## src/rtl/beat_sequencer.sv

```systemverilog
// ---------------------------------------------------------------------------
// beat_sequencer
//
// Purpose:
//   Beat (timing-pulse) generator for a simple CPU control unit. A start
//   pushbutton (QD) launches a free-running beat sequence W[1] -> W[2]
//   (-> W[3]) -> W[1] ... The control unit shortens or lengthens each
//   instruction with SHORT / LONG and halts the machine with STOP.
//   INSTR_CNT counts completed instructions and wraps from 255 to 0.
//   Every sequential element updates on the falling edge of T3.
//
// Ports:
//   T3         in   1  system clock (all state changes on falling edge)
//   CLR        in   1  asynchronous active-low reset
//   QD         in   1  start pushbutton, asynchronous to T3
//   SHORT      in   1  instruction ends after the W[1] beat
//   LONG       in   1  instruction needs a W[3] beat
//   STOP       in   1  halt after the current beat
//   STEP       in   1  single-instruction mode (only with SINGLE_STEP_EN)
//   W          out  3  one-hot beat W[1..3]; 000 while halted
//   RUN        out  1  high whenever the sequencer is not halted
//   INSTR_CNT  out  8  number of completed instructions (wraps)
//
// Build option:
//   SINGLE_STEP_EN  when defined, adds the STEP input. With STEP=1 every
//                   instruction end returns to HALT, so each QD press
//                   executes exactly one instruction.
// ---------------------------------------------------------------------------
module beat_sequencer (
  input  logic       T3,
  input  logic       CLR,
  input  logic       QD,
  input  logic       SHORT,
  input  logic       LONG,
  input  logic       STOP,
`ifdef SINGLE_STEP_EN
  input  logic       STEP,
`endif
  output logic [3:1] W,
  output logic       RUN,
  output logic [7:0] INSTR_CNT
);

  // State encoding equals the W pattern, so W is a straight copy of the
  // state register and carries no logic from any input.
  typedef enum logic [2:0] {
    HALT = 3'b000,
    B1   = 3'b001,
    B2   = 3'b010,
    B3   = 3'b100
  } state_t;

  state_t     r_state;
  state_t     w_state_next;
  logic       r_run;
  logic [7:0] r_instr_cnt;

  // Start-button synchronizer and edge detection.
  logic       r_qd_meta;
  logic       r_qd_sync;
  logic       r_qd_prev;
  logic [1:0] r_fill;
  logic       r_armed;

  logic       w_start;
  logic       w_instr_end;
  logic       w_step;

`ifdef SINGLE_STEP_EN
  assign w_step = STEP;
`else
  assign w_step = 1'b0;
`endif

  // -------------------------------------------------------------------------
  // QD synchronizer. r_fill marks when r_qd_sync holds a genuine sample of
  // QD rather than its reset value: without it a button held down through
  // reset release would look like "sampled low, then rose" and start the
  // machine. ARMED is only set once a real low sample has been seen.
  // -------------------------------------------------------------------------
  always_ff @(negedge T3 or negedge CLR) begin
    if (!CLR) begin
      r_qd_meta <= 1'b0;
      r_qd_sync <= 1'b0;
      r_qd_prev <= 1'b0;
      r_fill    <= 2'b00;
      r_armed   <= 1'b0;
    end else begin
      r_qd_meta <= QD;
      r_qd_sync <= r_qd_meta;
      r_qd_prev <= r_qd_sync;
      r_fill    <= {r_fill[0], 1'b1};
      if (r_fill[1] && !r_qd_sync) begin
        r_armed <= 1'b1;
      end
    end
  end

  // Rising edge of the synchronized button. Only consumed in HALT, so a
  // press while running (or on the edge that enters HALT) is simply lost.
  assign w_start = r_armed & r_qd_sync & ~r_qd_prev;

  // -------------------------------------------------------------------------
  // Next-state logic. STOP has priority over SHORT/LONG; LONG only matters
  // in B2 and SHORT only in B1.
  // -------------------------------------------------------------------------
  always_comb begin
    w_state_next = r_state;
    w_instr_end  = 1'b0;
    case (r_state)
      HALT: begin
        if (w_start) begin
          w_state_next = B1;
        end
      end
      B1: begin
        if (STOP) begin
          w_state_next = HALT;
        end else if (SHORT) begin
          w_state_next = B1;
        end else begin
          w_state_next = B2;
        end
      end
      B2: begin
        if (STOP) begin
          w_state_next = HALT;
        end else if (LONG) begin
          w_state_next = B3;
        end else begin
          w_state_next = B1;
        end
      end
      B3: begin
        if (STOP) begin
          w_state_next = HALT;
        end else begin
          w_state_next = B1;
        end
      end
      default: begin
        w_state_next = HALT;
      end
    endcase

    // An instruction ends whenever a running beat hands over to B1 or HALT.
    if ((r_state == B1 || r_state == B2 || r_state == B3) &&
        (w_state_next == B1 || w_state_next == HALT)) begin
      w_instr_end = 1'b1;
      // Single-step: park in HALT instead of starting the next instruction.
      if (w_step) begin
        w_state_next = HALT;
      end
    end
  end

  // -------------------------------------------------------------------------
  // State, RUN and instruction counter registers.
  // -------------------------------------------------------------------------
  always_ff @(negedge T3 or negedge CLR) begin
    if (!CLR) begin
      r_state     <= HALT;
      r_run       <= 1'b0;
      r_instr_cnt <= 8'd0;
    end else begin
      r_state <= w_state_next;
      r_run   <= (w_state_next != HALT);
      if (w_instr_end) begin
        r_instr_cnt <= r_instr_cnt + 8'd1;
      end
    end
  end

  assign W         = r_state;
  assign RUN       = r_run;
  assign INSTR_CNT = r_instr_cnt;

endmodule

```

## config.mk

```make
export PLATFORM = ihp-sg13g2
export DESIGN_NAME = beat_sequencer
export DESIGN_NICKNAME = d
export VERILOG_FILES = /design/src/rtl/beat_sequencer.sv
export SDC_FILE = /design/constraint.sdc
export NUM_CORES = 1
export LEC_CHECK = 0
export BUFFER_PORTS_ARGS = -buffer_cell sg13g2_buf_1
export CORE_AREA = 18 18 81 84
export DETAILED_ROUTE_END_ITERATION = 10
export DIE_AREA = 0 0 99 102
export SLEW_MARGIN = 10
export SYNTH_ARGS = -nofsm -noshare
export SYNTH_HDL_FRONTEND = slang
export SYNTH_SLANG_ARGS = --single-unit
```

## constraint.sdc

```tcl
create_clock -name T3 -period 2.94 [get_ports T3]
set_input_delay 0.588 -clock T3 [delete_from_list [all_inputs] [get_ports T3]]
set_output_delay 0.588 -clock T3 [all_outputs]
set_load 0.02 [all_outputs]
```

==> results of run 1 <==
## cell usage in the layout (no fill, tap or decap), types with 2 or more instances in the layout
cell	count
and2_1	2
o21ai_1	5
buf_4	2
buf_2	5
or2_1	2
nor2b_1	6
nand2b_1	2
dfrbpq_1	18
buf_1	21
inv_1	23
a21oi_1	2
xnor2_1	7
nand4_1	3
nand2_1	4
nand3_1	2
## kinds of logic (layout without fill, tap and decap cells)
logic type / count (synthesis) / count (layout) / synth area share
DFF: 18 / 18 / 0.634
other: 1 / 1 / 0.00522
buffers and inverters: 6 / 51 / 0.0391
and+or+nand+nor: 26 / 26 / 0.176
AOI/OAI and AO/OA: 9 / 9 / 0.0626
xor gates and xnor gates: 8 / 8 / 0.0834
## worst register-to-register path, stage delays in order, from the launching register on
cell and delay, ps:
dfrbpq_1 220, buf_1 160, nor2b_1 140, a22oi_1 70, o21ai_1 100, buf_4 140, nand4_1 140, xnor2_1 120
## layout make-up
class	instances	share of cell area
Clock buffer	5	0.0269
Clock inverter	20	0.0644
Inverter	3	0.00967
Tie cell	1	0.00430
Timing Repair Buffer	23	0.107
Sequential cell	18	0.522
Multi-Input combinational cell	43	0.265
## worst paths after layout
kind / end / slack (ps) / cells after the start
max in group asynchronous: r_fill[1] / 580 / 2
worst max-delay path: INSTR_CNT[6] / 240 / 7
worst min-delay path: r_fill[1] / 190 / 0
worst min register to register: r_fill[1] / 190 / 0
min in group asynchronous: INSTR_CNT[5] / 2160 / 1
worst max register to register: INSTR_CNT[6] / 1740 / 7
## state kept, by name, summed over array words and instances (netlist names)
register / count
RUN: 1
r_qd_prev: 1
r_fill: 2
INSTR_CNT: 8
r_qd_sync: 1
W: 3
r_qd_meta: 1
r_armed: 1
## metrics by stage
step	area [µm²]	total power [µW]	cells	setup slack, ps	hold WS (ps)
3_3_place_gp	1540	616	89	32.1	184
6_report	1690	730	113	244	195
2_1_floorplan	1390	574	68	190	184
3_5_place_dp	1540	620	89	22.5	186
5_1_grt	1690	783	113	170	197
4_1_cts	1690	737	113	246	195
## power breakdown
part           switching [µW]  internal, µW  total [µW]
clock                    87.0          54.9         142
combinational            83.6          64.0         148
sequential               35.6           405         441
## routing by layer
layer   routed length, µm  up-vias  part of all wire
Metal3               1030       14              0.46
Metal5                  0        -                 0
Metal2               1130      250              0.51
Metal4                 57        0             0.026
Metal1                  -      327                 -
==> flow_metrics.tcl, run 1 <==
set metrics [dict create \
    status "complete, no violations" \
    fin_util 0.421 \
    cts_hold_buf 0 \
    io_pins 18 \
    regToRegStartpoint "W[1]" \
    cts.sinks 18 \
    dieHeight_um 102 \
    yosys-top-cells-count "dfrbpq_1 (18), xnor2_1 (7), nor2b_1 (6)" \
    power_leakage_uw 0.149 \
    cts-buffers-inserted 5 \
    worst-path-max-fanout 8 \
    wl_per_cell_um 19.6 \
    hpwl_mm 1.57 \
    syn_area_um2 1390 \
    synth_area_leaders "dfrbpq_1 (63%), xnor2_1 (7.3%), nor2b_1 (3.9%)" \
    cts.clk_slew.worst_paths_ps 30 \
    vias_per_cell 5.23 \
    finalSetupTns_ps 0 \
    hold_path.class "flop to flop" \
    grt_pass1_vias 608 \
    area_delta_synth_final_pct 21.4 \
    cp-start-kind "primary input" \
    rsz0062_at_grt "false" \
    worstPathArrival_ps 1330 \
    yosysTopAreaCell "dfrbpq_1" \
    drive_gt1_frac 0.0619 \
    tightest_slew_ps 205 \
    antenna_found_initial 0 \
    taps 0 \
    drt-pass1-iter-count 4 \
    path_delay_family "simple AND/OR/NAND/NOR gates" \
    grt.metal3_usage 0.0613 \
    nFillCells 257 \
    yosysSeqAreaShare 0.634 \
    drt_wl_total_mm 2.21 \
    die_w_um 99 \
    track_usage 0.0356 \
    grtUsagemetal2 0.0827 \
    htree_levels 2 \
    yosysWarnings 1 \
    ff_latch_area_um2 882 \
    slew_headroom 0.918 \
    dr_total_vias 591 \
    syn-num-nets 74 \
    drv_slew 0 \
    fin_nets 119 \
    ant_nets 0 \
    maxCapViolCount 0 \
    gp_congestion 0.519 \
    grt_pass1_wl_mm 3.79 \
    clockBufferDepth 2 \
    drt_iter0_drc 55 \
    crit_chain "buf_1 > nand2b_1 > a22oi_1 > o21ai_1 > buf_4 > nand4_1 > xnor2_1" \
    synth-seq-cells 18 \
    fanout_violations 0 \
    synth-main-ff-cell "dfrbpq_1" \
    diodes 0 \
    worstSetupStartpoint "STOP" \
    rows 17 \
    netlist.area_leader.share 0.634 \
    setup_viol 0 \
    cts_tree "done" \
    gr-total-overflow 0 \
    insertion_delay_ps 230 \
    portBuffers 17 \
    top_usage_layer "Metal2" \
    start_util 0.347 \
    p_per_area_nw_per_um2 432 \
    cp_num_buf_inv 2 \
    synth_area_per_cell_um2 20.5 \
    crit_required_ps 1570 \
    drc 0 \
    synthCells 68 \
    multi_input_area_um2 448 \
    metal4_usage 0 \
    die_area_um2 10100 \
    hold_viol 0 \
    cts_resized 0 \
    cts_setup_buffers 0 \
    cp-end-kind "flop" \
    yosysMostFrequentCell "dfrbpq_1" \
    clockRootBuffer "buf_2" \
    ir_drop_mv 4.04 \
    critical_path_class "primary input to flop" \
    crit_path_top_delay_cell "buf_4" \
    max_stage_delay_ps 140 \
    grt_max_degree 9 \
    synth_cell_types 23 \
    skew_ps 16.4 \
    core-area_um2 4010 \
    min_from "r_fill[0]" \
]
Power figures use the tool's default switching activity.
==> inputs of run 2 (changes only) <==
--- a/config.mk
+++ b/config.mk
@@ -9,6 +9,7 @@
 export CORE_AREA = 18 18 81 84
 export DETAILED_ROUTE_END_ITERATION = 10
 export DIE_AREA = 0 0 99 102
+export RECOVER_POWER = 100
 export SLEW_MARGIN = 10
 export SYNTH_ARGS = -nofsm -noshare
 export SYNTH_HDL_FRONTEND = slang
==> run 2 against run 1 <==
Final area shrank 0.86%. Critical path depth did not move. Die area did not move. Global-route usage unchanged. Critical path type unchanged. Largest cell class unchanged. Highest routed layer unchanged.
==> flow_metrics.tcl, run 2 (synthesis gave the netlist of run 1 again) <==
set metrics [dict create \
    tightest_slew_ps 214 \
    skew_ps 16.9 \
    crit_required_ps 1570 \
    dieHeight_um 102 \
    r2r_setup_slack_ps 1670 \
    die_area_um2 10100 \
    setup_viol 0 \
    crit_path_top_delay_cell "buf_1" \
    ir_drop_mv 4.04 \
    cts_setup_buffers 0 \
    metal4_length_um 58 \
    die_w_um 99 \
    path_delay_family "buffers and inverters" \
    regToRegStartpoint "W[1]" \
    worst-path-max-fanout 8 \
    grt_pass1_wl_mm 3.79 \
    cts-buffers-inserted 5 \
    maxCapViolCount 0 \
    drc 0 \
    io_pins 18 \
    cts_resized 0 \
    gr-total-overflow 0 \
    hold_path.class "flop to flop" \
    place_area_um2 1540 \
    min_from "r_fill[0]" \
    worstSetupStartpoint "STOP" \
    power_leakage_uw 0.149 \
    worstPathArrival_ps 1400 \
    mostFrequentLayoutCells "inv_1 (23), buf_1 (23), dfrbpq_1 (18)" \
    fin_nets 119 \
    drt_wl_total_mm 2.21 \
    critical_path_class "primary input to flop" \
    track_usage 0.0356 \
    path_common_cell "buf_1" \
    drt-pass1-iter-count 4 \
    fanout_violations 0 \
    cp-start-kind "primary input" \
    drive_gt1_frac 0.0442 \
    hpwl_mm 1.57 \
    insertion_delay_ps 230 \
    final_area_um2 1670 \
    grt_pass1_vias 608 \
    clockRootBuffer "buf_2" \
    rows 17 \
    core-area_um2 4010 \
    rsz0062_at_grt "false" \
    clockBufferDepth 2 \
    wl_metal2_mm 1.12 \
    taps 0 \
    crit_chain "buf_1 > nand2b_1 > a22oi_1 > o21ai_1 > buf_1 > nand4_1 > xnor2_1" \
    cts.sinks 18 \
    gp_congestion 0.519 \
    finalSetupTns_ps 0 \
    p_per_area_nw_per_um2 433 \
    antenna_found_initial 0 \
    status "complete, no violations" \
    max_stage_delay_ps 190 \
    ant_nets 0 \
    hold_viol 0 \
    dr_wl_metal3_mm 1.04 \
    grt_max_degree 9 \
    area_delta_synth_final_pct 20.3 \
    cp_num_buf_inv 2 \
    drv_slew 0 \
    cts_tree "done" \
    slew_headroom 0.915 \
    drt_iter0_drc 55 \
    dr_total_vias 592 \
    portBuffers 17 \
    start_util 0.347 \
    vias_per_cell 5.24 \
    wl_per_cell_um 19.6 \
    cts.clk_slew.worst_paths_ps 30 \
    cp-end-kind "flop" \
    largest_reg_flops 8 \
    htree_levels 2 \
    cts_hold_buf 0 \
    diodes 0 \
]
[run 2: where the power goes]
group	internal, µW	switching (µW)	total (µW)
Clock	54.9	87.0	142
Sequential	405	35.5	441
Combinational	59.5	83.5	143
[run 2: path summary, 6_finish.rpt]
kind                                      to  cells after the start
worst max-delay path            INSTR_CNT[6]                      7
worst min-delay path               r_fill[1]                      0
worst max register to register  INSTR_CNT[6]                      7
worst min register to register     r_fill[1]                      0
max in group asynchronous          r_fill[1]                      2
min in group asynchronous       INSTR_CNT[5]                      1
[run 2: metal layers]
| metal | part of all wire | global-route usage |
|---|---|---|
| Metal5 | 0 | 0 |
| Metal2 | 0.50 | 0.0827 |
| Metal4 | 0.026 | 0 |
| Metal3 | 0.47 | 0.0613 |
[run 2: metrics by stage]
stage               cells  setup slack (ps)  hold WS, ps  utilization  total power [µW]
floorplan              68               190          184            -               574
global placement       89              32.1          184        0.384               616
detailed placement     89              22.5          186        0.384               620
CTS                   113               246          195        0.421               737
global route          113              94.2          197        0.418               778
finish                113               175          195        0.418               726
[run 2: final cells by class]
class | count | area [µm²]
clock buffers | 5 | 45.4
clock inverters | 20 | 109
fillers | 259 | 2340
inverters | 3 | 16.3
multi-input cells | 43 | 448
flip-flops and latches | 18 | 882
tie cells | 1 | 7.26
repair buffers | 23 | 167
==> inputs of run 3 (changes only) <==
==> constraint.sdc (replaced) <==
create_clock -name T3 -period 3.2 [get_ports T3]
set_input_delay 0.64 -clock T3 [delete_from_list [all_inputs] [get_ports T3]]
set_output_delay 0.64 -clock T3 [all_outputs]
set_load 0.02 [all_outputs]
==> run 3 against run 2 <==
Clock-buffer cell count did not move. Total power fell by 8.5%. Register-to-register slack improved by 300 ps. Non-clock buffer count fell by 1. Final cell count fell by 0.88%. Core utilization fell by 0.18 points. Flip-flop and latch count did not move. Clock power fell by 11%. Global-route usage rose by 0.083 points. Sequential share of layout area rose by 0.23 points. Highest routed layer unchanged.
==> flow_metrics.tcl, run 3 (synthesis gave the netlist of run 1 again) <==
set metrics [dict create \
    largest_reg_flops 8 \
    cts-buffers-inserted 5 \
    gp_congestion 0.518 \
    portBuffers 17 \
    track_usage 0.0364 \
    clockRootBuffer "buf_2" \
    finalSetupTns_ps 0 \
    drt_iter0_drc 61 \
    area_delta_synth_final_pct 19.8 \
    maxCapViolCount 0 \
    fin_nets 118 \
    critical_path_class "primary input to flop" \
    insertion_delay_ps 220 \
    fin_ws_ps 221 \
    slew_headroom 0.918 \
    die_area_um2 10100 \
    hpwl_mm 1.53 \
    fanout_violations 0 \
    cp-start-kind "primary input" \
    ant_nets 0 \
    setup_viol 0 \
    gr-total-overflow 0 \
    core-area_um2 4010 \
    power_leakage_uw 0.149 \
    final_common_cell "inv_1" \
    hold_path.class "flop to flop" \
    worst-path-max-fanout 8 \
    cts_tree "done" \
    cp-end-kind "flop" \
    vias_per_cell 5.10 \
    cts_resized 0 \
    metal4_length_um 68 \
    cts_setup_buffers 0 \
    taps 0 \
    wl_per_cell_um 19.5 \
    drc 0 \
    mostFrequentLayoutCells "inv_1 (23), buf_1 (22), dfrbpq_1 (18)" \
    hold_viol 0 \
    grt_pass1_wl_mm 3.83 \
    ir_drop_mv 2.49 \
    cts.clk_slew.worst_paths_ps 30 \
    clockBufferDepth 2 \
    die_w_um 99 \
    drive_gt1_frac 0.0446 \
    diodes 0 \
    grt_max_degree 9 \
    drt-pass1-iter-count 4 \
    rsz0062_at_grt "false" \
    dp_worst_setup_slack_ps 70.4 \
    rows 17 \
    dr_wl_metal3_mm 1.01 \
    io_pins 18 \
    worstPathArrival_ps 1470 \
    grt_pass1_vias 611 \
    start_util 0.347 \
    htree_levels 2 \
    crit_required_ps 1690 \
    wl_metal2_mm 1.11 \
    cts_hold_buf 0 \
    status "complete, no violations" \
    drt_wl_total_mm 2.19 \
    tightest_slew_ps 206 \
    p_per_area_nw_per_um2 398 \
    skew_ps 10.6 \
    dr_total_vias 571 \
    drv_slew 0 \
    dieHeight_um 102 \
    antenna_found_initial 0 \
    cts.sinks 18 \
]
==> run 3: cell count changes in the layout (fill, tap and decap cells not counted), sizes merged <==
cell,before,now
buf,28,27
==> run 3: final timing paths <==
kind,from,endpoint,slack [ps],cells past startpoint
max,STOP,INSTR_CNT[3],220,7
min reg2reg,r_fill[0],r_fill[1],200,0
max reg2reg,W[1],INSTR_CNT[3],1970,7
min,r_fill[0],r_fill[1],200,0
max in group asynchronous,CLR,W[2],630,2
min in group asynchronous,CLR,INSTR_CNT[1],2290,1
==> run 3: worst max-delay path, cell delays in order <==
cell and delay, ps:
buf_1 100, nand2b_1 100, a22oi_1 70, o21ai_1 90, buf_1 180, nand4_1 170, xnor2_1 120
==> run 3: cell type report <==
type                       count  area [µm²]
tie                            1        7.26
clock buffer                   5        45.4
fill                         263        2340
multi-input combinational     43         448
timing repair buffer          22         160
clock inverter                20         109
inverter                       3        16.3
sequential                    18         882
==> run 3: routing by layer <==
metal	vias up	share of wire	track usage
Metal1	325	-	-
Metal2	234	0.51	0.0856
Metal3	12	0.46	0.0621
Metal4	0	0.031	0
Metal5	-	0	0
==> run 3: metrics by stage <==
| stage | area, µm² | util | instances | power, µW | hold slack, ps |
|---|---|---|---|---|---|
| final | 1670 | 0.416 | 112 | 664 | 195 |
| after global routing | 1670 | 0.416 | 112 | 713 | 195 |
| after CTS | 1670 | 0.416 | 112 | 672 | 196 |
| after detailed placement | 1520 | 0.379 | 88 | 566 | 186 |
| after global placement | 1520 | 0.379 | 88 | 562 | 184 |
| after floorplan | 1390 | - | 68 | 528 | 184 |
==> run 3: report_power, final <==
group,internal [µW],switching [µW],total [µW]
clock,50.3,76.9,127
combinational,54.5,76.9,131
sequential,372,33.1,406
total,477,187,664
